`src/rtl/mips_pkg.sv`:
```
// Shared MIPS core definitions: mul/div op encoding and the mul/div FSM states.
// Latency: none (declarations only).
// Backpressure: not applicable.
package mips_pkg;

   // Op encoding shared with the decode stage
   localparam logic [2:0] OP_MULT  = 3'd0;
   localparam logic [2:0] OP_MULTU = 3'd1;
   localparam logic [2:0] OP_DIV   = 3'd2;
   localparam logic [2:0] OP_DIVU  = 3'd3;
   localparam logic [2:0] OP_MTHI  = 3'd4;
   localparam logic [2:0] OP_MTLO  = 3'd5;

   typedef enum logic [1:0] {
      ST_IDLE = 2'd0,
      ST_PREP = 2'd1,
      ST_CALC = 2'd2,
      ST_FIX  = 2'd3
   } muldiv_state_t;

   // True for the four iterative ops (MULT, MULTU, DIV, DIVU)
   function automatic logic is_muldiv(input logic [2:0] code);
      return (code == OP_MULT) || (code == OP_MULTU) ||
             (code == OP_DIV)  || (code == OP_DIVU);
   endfunction

endpackage

```
`src/rtl/muldiv_sign_fix.sv`:
```
// Conditional two's-complement negate: abs() of operands, sign restore of results.
// Latency: combinational.
// Backpressure: not applicable.
module muldiv_sign_fix #(
   parameter int WIDTH = 32
) (
   input  logic [WIDTH-1:0] value,
   input  logic             negate,
   output logic [WIDTH-1:0] result
);

   assign result = negate ? (~value + WIDTH'(1)) : value;

endmodule

```
`src/rtl/mips_muldiv_unit.sv`:
```
// Iterative MULT/MULTU/DIV/DIVU engine owning HI/LO, plus MTHI/MTLO writes.
// Latency: done pulses DATA_W+2 edges after accept; MTHI/MTLO write on the accept edge.
// Backpressure: start_ready only in IDLE; requests while busy are dropped, never queued.
module mips_muldiv_unit
   import mips_pkg::*;
#(
   parameter int DATA_W = 32
) (
   input  logic              clock,
   input  logic              reset_n,
   input  logic              start_valid,
   output logic              start_ready,
   input  logic [2:0]        op,
   input  logic [DATA_W-1:0] src_a,
   input  logic [DATA_W-1:0] src_b,
   input  logic              flush,
   output logic              busy,
   output logic              done,
   output logic              div_zero,
   output logic [DATA_W-1:0] hi,
   output logic [DATA_W-1:0] lo
);

   localparam int CNT_W = $clog2(DATA_W + 1);

   muldiv_state_t     state_q, state_d;
   logic [CNT_W-1:0]  cnt_q;
   logic [2:0]        op_q;
   logic [DATA_W-1:0] a_q;       // raw dividend, kept for the divide-by-zero result
   logic [DATA_W-1:0] b_q;       // raw src_b until PREP, then |b| (multiplicand / divisor)
   logic [DATA_W-1:0] rem_q;     // product upper half / partial remainder
   logic [DATA_W-1:0] work_q;    // multiplier -> product lower half / dividend -> quotient
   logic              neg_q, neg_r, dz_q;
   logic              done_q, div_zero_q;
   logic [DATA_W-1:0] hi_q, lo_q;

   logic accept_md, accept_mt, fix_write;
   logic is_signed, is_div;
   logic [DATA_W-1:0]   abs_a, abs_b, quot_fix, rem_fix;
   logic [2*DATA_W-1:0] prod_fix;
   logic [DATA_W:0]     mul_sum, div_shift, div_diff;

   assign is_signed = (op_q == OP_MULT) || (op_q == OP_DIV);
   assign is_div    = (op_q == OP_DIV)  || (op_q == OP_DIVU);

   muldiv_sign_fix #(.WIDTH(DATA_W)) u_abs_a (
      .value(a_q), .negate(is_signed & a_q[DATA_W-1]), .result(abs_a));
   muldiv_sign_fix #(.WIDTH(DATA_W)) u_abs_b (
      .value(b_q), .negate(is_signed & b_q[DATA_W-1]), .result(abs_b));
   muldiv_sign_fix #(.WIDTH(2*DATA_W)) u_fix_prod (
      .value({rem_q, work_q}), .negate(neg_q), .result(prod_fix));
   muldiv_sign_fix #(.WIDTH(DATA_W)) u_fix_quot (
      .value(work_q), .negate(neg_q), .result(quot_fix));
   muldiv_sign_fix #(.WIDTH(DATA_W)) u_fix_rem (
      .value(rem_q), .negate(neg_r), .result(rem_fix));

   // One step of shift-add multiply and of restoring divide
   assign mul_sum   = {1'b0, rem_q} + {1'b0, b_q & {DATA_W{work_q[0]}}};
   assign div_shift = {rem_q, work_q[DATA_W-1]};
   assign div_diff  = div_shift - {1'b0, b_q};

   // FSM state register
   always_ff @(posedge clock or negedge reset_n) begin
      if (!reset_n) state_q <= ST_IDLE;
      else          state_q <= state_d;
   end

   // Next state and per-cycle control strobes; flush squashes everything
   always_comb begin
      state_d   = state_q;
      accept_md = 1'b0;
      accept_mt = 1'b0;
      fix_write = 1'b0;
      case (state_q)
         ST_IDLE: begin
            if (start_valid && !flush) begin
               if (is_muldiv(op)) begin
                  accept_md = 1'b1;
                  state_d   = ST_PREP;
               end else if ((op == OP_MTHI) || (op == OP_MTLO)) begin
                  accept_mt = 1'b1;
               end
            end
         end
         ST_PREP: state_d = flush ? ST_IDLE : ST_CALC;
         ST_CALC: begin
            if (flush)              state_d = ST_IDLE;
            else if (cnt_q == '0)   state_d = ST_FIX;
         end
         ST_FIX: begin
            state_d   = ST_IDLE;
            fix_write = !flush;
         end
         default: state_d = ST_IDLE;
      endcase
   end

   // Operand capture, iteration datapath and HI/LO write-back
   always_ff @(posedge clock or negedge reset_n) begin
      if (!reset_n) begin
         cnt_q      <= '0;
         op_q       <= '0;
         a_q        <= '0;
         b_q        <= '0;
         rem_q      <= '0;
         work_q     <= '0;
         neg_q      <= 1'b0;
         neg_r      <= 1'b0;
         dz_q       <= 1'b0;
         done_q     <= 1'b0;
         div_zero_q <= 1'b0;
         hi_q       <= '0;
         lo_q       <= '0;
      end else begin
         done_q <= fix_write;
         if (accept_md) begin
            op_q       <= op;
            a_q        <= src_a;
            b_q        <= src_b;
            div_zero_q <= 1'b0;
         end
         if (accept_mt) begin
            if (op == OP_MTHI) hi_q <= src_a;
            else               lo_q <= src_a;
         end
         if (state_q == ST_PREP) begin
            b_q    <= abs_b;
            work_q <= abs_a;
            rem_q  <= '0;
            neg_q  <= is_signed & (a_q[DATA_W-1] ^ b_q[DATA_W-1]);
            neg_r  <= is_signed & a_q[DATA_W-1];
            dz_q   <= is_div && (b_q == '0);
            cnt_q  <= CNT_W'(DATA_W - 1);
         end
         if (state_q == ST_CALC) begin
            cnt_q <= cnt_q - CNT_W'(1);
            if (is_div) begin
               if (!div_diff[DATA_W]) rem_q <= div_diff[DATA_W-1:0];
               else                   rem_q <= div_shift[DATA_W-1:0];
               work_q <= {work_q[DATA_W-2:0], ~div_diff[DATA_W]};
            end else begin
               rem_q  <= mul_sum[DATA_W:1];
               work_q <= {mul_sum[0], work_q[DATA_W-1:1]};
            end
         end
         if (fix_write) begin
            if (is_div && dz_q) begin
               lo_q       <= '1;
               hi_q       <= a_q;
               div_zero_q <= 1'b1;
            end else if (is_div) begin
               lo_q <= quot_fix;
               hi_q <= rem_fix;
            end else begin
               {hi_q, lo_q} <= prod_fix;
            end
         end
      end
   end

   assign start_ready = (state_q == ST_IDLE);
   assign busy        = (state_q != ST_IDLE);
   assign done        = done_q;
   assign div_zero    = div_zero_q;
   assign hi          = hi_q;
   assign lo          = lo_q;

endmodule

```
`config.mk`:
```
export PLATFORM = ihp-sg13g2
export DESIGN_NAME = mips_muldiv_unit
export DESIGN_NICKNAME = d
export VERILOG_FILES = /design/src/rtl/mips_pkg.sv /design/src/rtl/muldiv_sign_fix.sv /design/src/rtl/mips_muldiv_unit.sv
export SDC_FILE = /design/constraint.sdc
export NUM_CORES = 1
export LEC_CHECK = 0
export ABC_CLOCK_PERIOD_IN_PS = 6100
export BUFFER_PORTS_ARGS = -buffer_cell sg13g2_buf_2
export CAP_MARGIN = 10
export CORE_ASPECT_RATIO = 1.75
export CORE_MARGIN = 20
export CORE_UTILIZATION = 66
export CTS_BUF_LIST = sg13g2_buf_2 sg13g2_buf_4 sg13g2_buf_8
export DETAILED_ROUTE_END_ITERATION = 12
export PLACE_DENSITY = 0.95
export SYNTH_ARGS = -nofsm -noshare
export SYNTH_HDL_FRONTEND = slang
export SYNTH_SLANG_ARGS = --single-unit
```
`constraint.sdc`:
```
create_clock -name clock -period 6.1 [get_ports clock]
set_input_delay 0.305 -clock clock [delete_from_list [all_inputs] [get_ports clock]]
set_output_delay 0.305 -clock clock [all_outputs]
set_load 0.01 [all_outputs]
```
Word level (Yosys, flattened, before mapping):

Cells that the tools add are included.

* bits of input ports: 71
* bits in registers: 208
* word-level logic and storage cells: 115

* bitwise operators: 11
* reductions and logical operators: 24
* add/subtract/negate cells: 8
* muxes and demuxes: 43
* equal/unequal tests: 15

Operator list (count)
* 32-bit 2-to-1 mux: 23
* 32-bit by 1-bit adder with 32-bit output, second input constant: 4
* 32-bit NOT: 4
* 64-bit by 1-bit adder with 64-bit output, second input constant: 1
* 64-bit 2-to-1 mux: 1
* 64-bit NOT: 1
* 32-bit by 32-bit adder with 33-bit output: 1
* 33-bit by 32-bit subtractor with 33-bit output: 1
* 32-bit bitwise AND: 1
* 32-bit logical NOT: 1
* 3-bit by 2-bit == test with 1-bit output, second input constant: 4
* 6-bit 2-to-1 mux: 2
* 1-bit 2-to-1 mux: 11
* 2-bit 2-to-1 mux: 5
* 2-bit nonzero test: 5
* 2-bit one-hot mux with 4 select lines: 1
* 3-bit == test, second input constant: 2
* 3-bit logical NOT: 2
* 6-bit logical NOT: 1
* 1-bit logical OR: 6
* 2-bit by 1-bit != test with 1-bit output, second input constant: 3
* 2-bit AND reduction: 3
* 6-bit by 1-bit subtractor with 6-bit output, second input constant: 1
* 2-bit == test, second input constant: 2
* other kinds (11): 15

Longest topological paths before layout:

Gate-level depths: netlist of the first run.

* depth in word-level cells: 10
* depth in mapped cells: 21
* gate-level depth less buffers: 13

Modules after synthesis:

Synthesis of the first run repeated with hierarchy kept, for this count alone.

* cell total of the unflattened synthesis: 2892
* area, all modules: 36919.1 sq um

Modules (own cells, without submodules)
* mips_muldiv_unit: cells an instance 2272, area an instance 29971.8 sq um, instances 1, seq. area each 10189.7 sq um
* muldiv_sign_fix (u_abs_a ...): cells an instance 98, area an instance 1103.2 sq um, instances 4, seq. area each 0.0 sq um
* muldiv_sign_fix (u_fix_prod): cells an instance 228, area an instance 2534.7 sq um, instances 1, seq. area each 0.0 sq um

Worst setup path after synthesis of the first run:

Ideal clock, no wire load.

* kind: register to register
* from: register a_q[1]
* to: register work_q[29]
* buffers on the path: 6
* data arrival time: 2.321 ns
* slack: 3.652 ns
* data required time: 5.974 ns
* stages on the path, launching flop included: 20
* period minus slack after synthesis: 2.448 ns
* path through: dfrbpq_1 buf_8 nor4_2 and4_1 buf_2 and4_1 buf_4 nand4_1 buf_4 nor4_2 nand3b_1 buf_4 or4_1 nor2_2 nand3b_1 or2_1 buf_4 mux2_1 a221oi_1 o21ai_1

* cells in the longest elaborated chain, start to end: 5

Ends and longest elaborated chain
* from (decl): RTL line mips_muldiv_unit.sv:29 `logic [DATA_W-1:0] a_q;`
* from (signal assigned): RTL line mips_muldiv_unit.sv:118 `a_q <= src_a;`
* 32-bit NOT: RTL line muldiv_sign_fix.sv:12 `assign result = negate ? (~value + WIDTH'(1)) : value;`
* 32-bit by 1-bit adder with 32-bit output: RTL line muldiv_sign_fix.sv:12
* 32-bit 2-to-1 mux: RTL line muldiv_sign_fix.sv:12
* 32-bit 2-to-1 mux: RTL line mips_muldiv_unit.sv:126 `if (state_q == ST_PREP) begin`
* 32-bit 2-to-1 mux: RTL line mips_muldiv_unit.sv:135 `if (state_q == ST_CALC) begin`
* to (signal assigned): RTL line mips_muldiv_unit.sv:128 `work_q <= abs_a;`
* to (signal assigned): RTL line mips_muldiv_unit.sv:140 `work_q <= {work_q[DATA_W-2:0], ~div_diff[DATA_W]};`
* to (signal assigned): RTL line mips_muldiv_unit.sv:143 `work_q <= {mul_sum[0], work_q[DATA_W-1:1]};`
* to (decl): RTL line mips_muldiv_unit.sv:32 `logic [DATA_W-1:0] work_q;`

No other way between the ends. The select of a mux whose other input is x is not followed.
A chain may end at the register's enable or synchronous reset.

Worst setup path after layout of the first run:

* from: register rem_q[4]
* to: register rem_q[29]

* cells in the longest elaborated chain, start to end: 4
* elaborated cells between the ends (all ways): 5
* classes of those cells: 2 x add/sub; 3 x mux

Ends and longest elaborated chain
* from (decl): RTL line mips_muldiv_unit.sv:31 `logic [DATA_W-1:0] rem_q;`
* from (signal assigned): RTL line mips_muldiv_unit.sv:138 `if (!div_diff[DATA_W]) rem_q <= div_diff[DATA_W-1:0];`
* from (signal assigned): RTL line mips_muldiv_unit.sv:139 `else rem_q <= div_shift[DATA_W-1:0];`
* from (signal assigned): RTL line mips_muldiv_unit.sv:142 `rem_q <= mul_sum[DATA_W:1];`
* 33-bit by 32-bit subtractor with 33-bit output: RTL line mips_muldiv_unit.sv:60 `assign div_diff = div_shift - {1'b0, b_q};`
* 32-bit 2-to-1 mux: RTL line mips_muldiv_unit.sv:138
* 32-bit 2-to-1 mux *: RTL line mips_muldiv_unit.sv:137 `if (is_div) begin`
* 32-bit 2-to-1 mux *: RTL line mips_muldiv_unit.sv:135

Mark *: on every way between the ends. The rest lies on a longest branch, timed or not.

==> results of run 1 <==
worst max-delay path by stage:
stage,slack [ps],from,end,cells after the start
CTS,2510,b_q[2],rem_q[29],16
finish,2370,rem_q[4],rem_q[29],16
global placement,2730,rem_q[4],rem_q[31],16
floorplan,3650,a_q[1],work_q[29],19
detailed placement,2520,rem_q[4],rem_q[29],16
global route,2220,rem_q[4],rem_q[29],16
worst register-to-register path, stage delays in order, from the launching register on:
cell	delay, ps
dfrbpq_1	220
buf_1	180
nand2b_1	140
nand4_1	130
a221oi_1	290
nor2_1	130
a221oi_1	480
o21ai_1	300
o21ai_1	210
a221oi_1	200
mux2_1	230
nor2_1	250
buf_1	220
buf_1	220
nor2_1	100
xnor2_1	120
a221oi_1	160
registers in the layout, summed over array words and instances, names as in the netlist, 2 cells and up:
name	count
b_q	32
work_q	32
op_q	3
cnt_q	6
a_q	32
lo	32
hi	32
rem_q	32
state_q	2
metal layers:
layer / GRT usage [%] / wire [um] / vias to the layer above
Metal1: - / - / 8934
Metal2: 41.5 / 38100 / 9105
Metal3: 18.0 / 28400 / 1830
Metal4: 4.94 / 15400 / 35
Metal5: 0 / 148 / -
kinds of logic (layout without fill, tap and decap cells):
family / count (synthesis) / in the layout / synth area share, %
and+or+nand+nor: 874 / 874 / 23.3
AOI/OAI and AO/OA: 758 / 758 / 23.1
xor gates and xnor gates: 211 / 211 / 9.54
muxes: 34 / 34 / 1.92
buffers and inverters: 422 / 541 / 10.3
DFF: 208 / 208 / 31.7
area by class of cell:
cell class,instances,area share (%)
Sequential cell,208,30.5
Clock buffer,33,2.33
Inverter,83,1.36
Multi-Input combinational cell,1877,55.8
Timing Repair Buffer,425,9.99
cell usage in the layout, fill, tap and decap left out, drive strengths merged, types with 9 or more instances in the layout:
cell type | synthesis | routed
and3 | 12 | 12
a21oi | 143 | 143
nand2b | 66 | 66
nand3b | 13 | 13
xor2 | 52 | 52
dfrbpq | 208 | 208
a21o | 36 | 36
inv | 83 | 83
nand2 | 299 | 299
xnor2 | 159 | 159
or3 | 10 | 10
buf | 339 | 458
nor4 | 21 | 21
nand4 | 22 | 22
or2 | 31 | 31
a22oi | 131 | 131
and2 | 36 | 36
nor2b | 51 | 51
nor2 | 145 | 145
a221oi | 35 | 35
or4 | 9 | 9
o21ai | 413 | 413
nor3 | 67 | 67
mux2 | 34 | 34
nand3 | 87 | 87
power by group through the flow:
stage	registers (uW)	logic, uW	clock network [uW]
2_1_floorplan	2520	2520	0
3_3_place_gp	2750	2870	0
3_5_place_dp	2770	2980	0
4_1_cts	2750	3020	740
5_1_grt	2800	3340	786
6_report	2770	3100	749
metrics by stage:
step	instance area (um2)	cells	util, %	hold slack (ps)	total power, uW
floorplan	32100	2507	-	273	5040
global placement	32600	2593	68.1	284	5620
detailed placement	32600	2593	68.1	291	5750
CTS	33400	2626	69.7	174	6510
global route	33400	2626	69.7	186	6930
finish	33400	2626	69.7	191	6620
==> flow_summary.yaml, run 1 <==
floorplanning:
  ios: 139
  die_h_um: 332
  rows: 76
  die_w_um: 207
  dieArea_mm2: 0.0686
  nWellTaps: 0
  start_util_pct: 67.1
  core_mm2: 0.0478
setup_path:
  path_class: "register to register"
  path_buf_inv: 3
  worstPathRequired_ps: 6230
  r2r-start: "rem_q[4]"
  crit_path_frequent_cell: "a221oi_1"
  rrSetupSlack_ps: 2370
  timing.rr.end: "rem_q[29]"
  critPathMaxFanout: 8
  end_kind: "register"
  cp_slowest_cell: "a221oi_1"
  start_kind: "register"
  cp.arrival_ps: 3860
  max_stage_delay_ps: 480
  cp_cell_sequence: "buf_1, nand2b_1, nand4_1, a221oi_1, nor2_1, a221oi_1, o21ai_1, o21ai_1, a221oi_1, mux2_1, nor2_1, buf_1, buf_1, nor2_1, xnor2_1, a221oi_1"
  r2r_cells: 16
  crit_family: "compound AO/OA/AOI/OAI gates"
run:
  cap_violations: 0
power_and_ir_drop:
  p_leak_uw: 1.12
  powerDensity_mw_per_mm2: 198
  power_frac_seq_pct: 41.8
  combPwrFrac_pct: 46.9
  ir_drop_mv: 4.66
  p_switching_uw: 2610
  p_int_uw: 4010
  swShare_pct: 39.5
  p_clk_share_pct: 11.3
synth:
  yosys_most_used_dff: "dfrbpq_1"
  ys_ff_latch: 208
  synth_top_area_share_pct: 31.7
  synthTopCellsByArea: "dfrbpq_1 (32%), o21ai_1 (12%), xnor2_1 (7.2%), nand2_1 (6.7%), buf_1 (5.7%)"
  syn_avg_cell_area_um2: 12.8
  synthesis.area_mm2: 0.0321
  yosys_warnings: 1
  ys_types: 34
  synthCells: 2507
  seq_area_frac_synth_pct: 31.7
  syn-num-nets: 2578
  synth_commonest_cells: "o21ai_1 (413), nand2_1 (298), buf_1 (253)"
  yosysMostFrequentCell: "o21ai_1"
  synth_top_cell_by_area: "dfrbpq_1"
sta:
  rsz0062_at_grt: "false"
  fin_skew_ps: 20.5
  hold_viol: 0
  finalMaxSlewViolations: 0
  slew_headroom_pct: 77.0
  setup_viol: 0
  drv_fanout: 0
  setup_tns_ps: 0
  setup_slack_ps: 2370
  fin_crit_sh_pct: 61.1
  worstMarginPinSlew_ps: 575
  fmax_mhz: 268
  min_period_ps: 3730
global_route:
  overflow: 0
  grt_usage_pct: 15.4
  grt_pass1_wl_um: 123000
  grt_max_degree: 9
  grt_pass1_vias: 17200
  antenna_found_initial: 0
cells_and_area:
  drive_gt1_share_pct: 7.01
  multi_input_area_mm2: 0.0186
  antenna_cells: 0
  nFillCells: 2188
  nets: 2697
  area_delta_synth_final_pct: 3.92
  seqCellArea_mm2: 0.0102
clock_tree:
  cts_root_buf: "buf_8"
  numCtsBuffers: 31
  postCtsSetupRepairBufs: 0
  clk_latency_ps: 290
  cts.clk_slew.worst_paths_ps: 40
  cts_hold_buf: 0
  cts_tree: "built"
  cts_resized: 0
  htreeDepth: 2
  clockBufferDepth: 3
  clock_sinks: 208
hold_path:
  worst_hold_path.num_cells: 3
  hp-class: "primary input to register"
  hold_start: "src_b[0]"
  min_to: "b_q[0]"
detailed_routing:
  ant_nets: 0
  vias_per_cell: 7.58
  drt_first_iter_violations: 2158
  totalWireLength_um: 82000
  wire_per_inst_um: 31.2
  vias: 19900
  drc_errors: 0
  detail_route.first_pass.iterations: 6
place:
  post-place-ws_ps: 2520
  portBuffers: 138
  place_congestion: 0.561
  dpl.hpwl_um: 66400
status:
  status: "complete, no violations"
(Power assumes the default switching activity.)
==> inputs of run 2 (changes only) <==
Settings changed: ABC_CLOCK_PERIOD_IN_PS 6100 to 3100, CORE_UTILIZATION 66 to 57, PLACE_DENSITY 0.95 to 0.9.
Clock period 6.1 ns to 3.1 ns, I/O delays scaled along.
==> run 2 against run 1 <==
- largest power group unchanged
- worst hold slack got worse by 160 ps
- non-clock buffer count rose by 19
- sequential share of layout area is 0.18 points lower
- clock skew fell by 1.8 ps
- via count shrank 2.4%
- design area up 0.58%
- routed wire length fell by 2.3%
- sequential power rose by 97%
- critical path type unchanged
==> flow_summary.yaml, run 2 (same netlist as run 1, synthesis figures left out) <==
status:
  status: "complete, no violations"
global_route:
  grt_usage_pct: 13.2
  grt_pass1_wl_um: 121000
  grt_max_degree: 9
  overflow: 0
  grt_pass1_vias: 16900
  antenna_found_initial: 0
sta:
  slew_headroom_pct: 78.4
  fmax_mhz: 342
  setup_viol: 0
  setup_tns_ps: 0
  drv_fanout: 0
  worstMarginPinSlew_ps: 543
  fin_skew_ps: 18.7
  rsz0062_at_grt: "false"
  min_period_ps: 2930
  hold_viol: 0
  finalMaxSlewViolations: 0
  fin_crit_sh_pct: 94.4
floorplanning:
  start_util_pct: 57.9
  die_h_um: 354
  die_w_um: 219
  core_mm2: 0.0555
  ios: 139
  rows: 82
  nWellTaps: 0
  dieArea_mm2: 0.0777
clock_tree:
  cts.clk_slew.worst_paths_ps: 30
  cts_tree: "built"
  clk_latency_ps: 280
  cts_root_buf: "buf_8"
  postCtsSetupRepairBufs: 0
  numCtsBuffers: 31
  cts_hold_buf: 0
  htreeDepth: 2
  cts_resized: 0
  clockBufferDepth: 3
  clock_sinks: 208
detailed_routing:
  drc_errors: 0
  wl_metal4_um: 11700
  wl_metal2_um: 38100
  vias: 19400
  totalWireLength_um: 80100
  drt_first_iter_violations: 2020
  wire_per_inst_um: 30.3
  vias_per_cell: 7.34
  detail_route.first_pass.iterations: 5
  ant_nets: 0
  wl_metal3_um: 30200
setup_path:
  worstPathRequired_ps: 3250
  max_stage_delay_ps: 280
  r2r-start: "work_q[2]"
  cp.arrival_ps: 3070
  startpoint: "work_q[2]"
  cp_slowest_cell: "a21o_1"
  path_class: "register to register"
  critPathMaxFanout: 8
  cp_cell_sequence: "or4_1, or3_1, nor4_2, nand4_1, or4_1, or3_1, nor4_2, a21o_1, buf_8, buf_2, o21ai_1, xnor2_1, o21ai_1"
  end_kind: "register"
  start_kind: "register"
place:
  place_congestion: 0.549
  portBuffers: 138
  dpl.hpwl_um: 65300
cells_and_area:
  seqCellArea_mm2: 0.0102
  multi_input_area_mm2: 0.0186
  nFillCells: 2975
  antenna_cells: 0
  layout_commonest_cell: "o21ai_1"
  area_delta_synth_final_pct: 4.52
  nets: 2716
  final_cell_mix: "o21ai_1 (413), nand2_1 (298), buf_1 (294)"
  drive_gt1_share_pct: 7.41
hold_path:
  hold_start: "src_b[0]"
  hp-class: "primary input to register"
power_and_ir_drop:
  p_leak_uw: 1.55
  power_uw: 13000
  powerDensity_mw_per_mm2: 387
  ir_drop_mv: 6.77
run:
  cap_violations: 0
run 2: cell types whose count changed in the layout (fill, tap and decap cells not counted):
cell   change
buf_1      +7
buf_2      +9
buf_4      +1
buf_8      +2
run 2: final timing paths:
check,depth (start not counted),slack (ps),to
max reg2reg,13,170,hi[9]
min in group asynchronous,1,170,lo[28]
min reg2reg,1,310,lo[5]
max,13,170,hi[9]
min,3,30,b_q[0]
max in group asynchronous,4,2100,rem_q[5]
run 2: area by class of cell:
class	count	share of cell area (%)
multi-input combinational	1877	55.4
clock buffer	33	2.32
sequential	208	30.4
inverter	83	1.36
timing repair buffer	444	10.5
run 2: power by group:
group	internal, uW	switching [uW]
combinational	2430	3610
clock	784	688
sequential	4720	744
total	7940	5040
run 2: worst max-delay path, delay by kind of cell, from the launching register on:
kind                      cells  cell delay (ps)
and+or+nand+nor               7             1620
AOI/OAI and AO/OA             3              510
xor gates and xnor gates      1              160
buffers and inverters         2              280
DFF                           1              240
run 2: metal layers:
metal | global-route usage [%] | part of all wire [%] | up-vias
Metal5 | 0 | 0.091 | -
Metal4 | 2.29 | 15 | 14
Metal3 | 16.7 | 38 | 1560
Metal2 | 35.9 | 48 | 8888
Metal1 | - | - | 8964
run 2: stage by stage:
stage / cell area (um2) / setup WS, ps / instances / hold WS, ps / util [%]
CTS: 33500 / 201 / 2643 / 13.6 / 60.4
finish: 33600 / 175 / 2645 / 30.9 / 60.5
floorplan: 32100 / 652 / 2507 / 251 / -
global placement: 32800 / 325 / 2610 / 289 / 59.0
global route: 33600 / 14.1 / 2645 / 8.55 / 60.5
detailed placement: 32800 / 281 / 2610 / 300 / 59.0
==> inputs of run 3 (changes only) <==
Settings changed: ABC_AREA set to 1, CORE_UTILIZATION 57 to 56.
==> run 3 against run 2 <==
- synthesized cell count is 11% lower
- worst hold slack better by 5.2 ps
- design area is 7.4% higher
- largest cell class unchanged
- via count is 22% higher
- non-clock buffer count is 562 higher
- clock-buffer cell count stayed put
- critical path depth is 36 higher
- flip-flop and latch count stayed put
- die area is 9.5% lower
- sequential power is 14% higher
- the run now ends with negative setup slack unresolved
- combinational power is 69% higher
==> flow_summary.yaml, run 3 <==
status:
  status: "complete, but fails checks"
  violations: "negative setup slack"
setup_path:
  cp_slowest_cell: "dfrbpq_2"
  path_class: "register to register"
  path_buf_inv: 39
  worstPathRequired_ps: 3230
  crit_path_frequent_cell: "buf_1"
  cp.arrival_ps: 4430
  end_kind: "register"
  start_kind: "register"
  critPathMaxFanout: 3
  crit_family: "buffers and inverters"
  rrSetupSlack_ps: -1200
  max_stage_delay_ps: 210
sta:
  drv_fanout: 0
  fmax_mhz: 233
  rsz0062_at_grt: "true"
  hold_viol: 0
  finalMaxSlewViolations: 0
  fin_skew_ps: 26.8
  setup_slack_ps: -1200
  worstMarginPinSlew_ps: 608
  min_period_ps: 4300
  slew_headroom_pct: 75.7
  setup_viol: 77
  fin_crit_sh_pct: 139
power_and_ir_drop:
  powerDensity_mw_per_mm2: 501
  ir_drop_mv: 11.0
  p_leak_uw: 1.14
cells_and_area:
  fin_area_mm2: 0.0361
  nFillCells: 1861
  area_delta_synth_final_pct: 28.5
  utilization_pct: 73.3
  nets: 3145
  seqCellArea_mm2: 0.0102
  antenna_cells: 0
  drive_gt1_share_pct: 15.4
  layout_commonest_cell: "buf_1"
  final_cell_mix: "buf_1 (810), o21ai_1 (238), nand2_1 (232)"
  multi_input_area_mm2: 0.0154
floorplanning:
  die_w_um: 209
  dieArea_mm2: 0.0703
  ios: 139
  rows: 77
  start_util_pct: 57.1
  nWellTaps: 0
  core_mm2: 0.0492
  die_h_um: 336
detailed_routing:
  wire_per_inst_um: 35.8
  vias: 23700
  drc_errors: 0
  detail_route.first_pass.iterations: 5
  totalWireLength_um: 110000
  drt_first_iter_violations: 3421
  vias_per_cell: 7.71
  ant_nets: 0
clock_tree:
  cts_root_buf: "buf_8"
  cts_tree: "built"
  clockBufferDepth: 3
  clk_latency_ps: 300
  cts.clk_slew.worst_paths_ps: 40
  cts_hold_buf: 0
  htreeDepth: 2
  clock_sinks: 208
  numCtsBuffers: 31
global_route:
  grt_max_degree: 9
  antenna_found_initial: 0
  grt_pass1_vias: 19600
  overflow: 0
  grt_usage_pct: 16.9
  grt_pass1_wl_um: 138000
run:
  cap_violations: 0
place:
  place_congestion: 0.537
  dpl.hpwl_um: 58400
  portBuffers: 138
  post-place-ws_ps: -614
  place_area_mm2: 0.0310
synth:
  synth_top_area_share_pct: 36.3
  synthCells: 2230
  synthTopCellsByArea: "dfrbpq_1 (36%), nand2_1 (8.6%), o21ai_1 (7.7%), a21oi_1 (6.5%), nand3_1 (5.5%)"
  yosys_warnings: 1
  ys_ff_latch: 208
  synth_commonest_cells: "nand2_1 (331), o21ai_1 (238), inv_1 (236)"
  synth_top_cell_by_area: "dfrbpq_1"
  syn-num-nets: 2301
  yosys_most_used_dff: "dfrbpq_1"
  synthesis.area_mm2: 0.0281
  syn_avg_cell_area_um2: 12.6
  seq_area_frac_synth_pct: 36.3
  ys_types: 34
  yosysMostFrequentCell: "nand2_1"
hold_path:
  hp-class: "primary input to register"
-- run 3: area by class of cell --
class | count | area share, %
Clock buffer | 33 | 2.16
Inverter | 248 | 4.00
Multi-Input combinational cell | 1579 | 42.6
Sequential cell | 208 | 28.3
Timing Repair Buffer | 1006 | 22.9
-- run 3: path summary, 6_finish.rpt --
kind,startpoint,end,cells after the start
setup / recovery,rem_q[0],rem_q[5],49
hold / removal,flush,state_q[1],2
setup reg to reg,rem_q[0],rem_q[5],49
hold reg to reg,lo[3],lo[3],2
max in group asynchronous,reset_n,rem_q[8],5
min in group asynchronous,reset_n,done,1
-- run 3: where the power goes --
group,internal [uW],switching (uW),total (uW)
clock,786,779,1570
combinational,3870,6370,10200
sequential,5320,935,6250
total,9970,8080,18100
-- run 3: cell families after synthesis --
group                  count (synthesis)  share of synthesized area (%)
XOR/XNOR                              68                           3.52
AO/OA/AOI/OAI                        604                           21.3
AND/OR/NAND/NOR                      893                           26.7
flip-flops                           208                           36.3
buffers and inverters                443                           11.2
multiplexers                          14                          0.905
-- run 3: routing by layer --
metal   share of wire, %  up-vias  GRT usage (%)  routed length [um]
Metal1                 -     9291              -                   -
Metal5               1.2        -              0                1310
Metal3                31     3585           18.7               34100
Metal2                38    10400           44.0               41800
Metal4                30      389           9.10               32900
-- run 3: worst reg2reg max path, delay by kind of cell (launching register included) --
family                 cells  stage delay (ps)
DFF                        1              210
and+or+nand+nor            8              670
buffers and inverters     39             3060
AOI/OAI and AO/OA          2              210
-- run 3: repair_timing --
| item | 4_1_cts | 5_1_grt |
|---|---|---|
| setup endpoints to repair | 69 | 91 |
| resized for setup | 73 | 193 |
| pin swaps | 15 | 95 |
| setup buffers | 383 | 213 |
-- run 3: through the flow --
step / total power, uW / hold slack (ps) / cells / TNS (ps)
2_1_floorplan: 10700 / 252 / 2230 / -2350
3_3_place_gp: 12800 / 275 / 2631 / -9760
3_5_place_dp: 13200 / 283 / 2631 / -17250
4_1_cts: 15300 / 27.8 / 3047 / -10140
5_1_grt: 18500 / 20.1 / 3074 / -65650
6_report: 18100 / 36.1 / 3074 / -56780
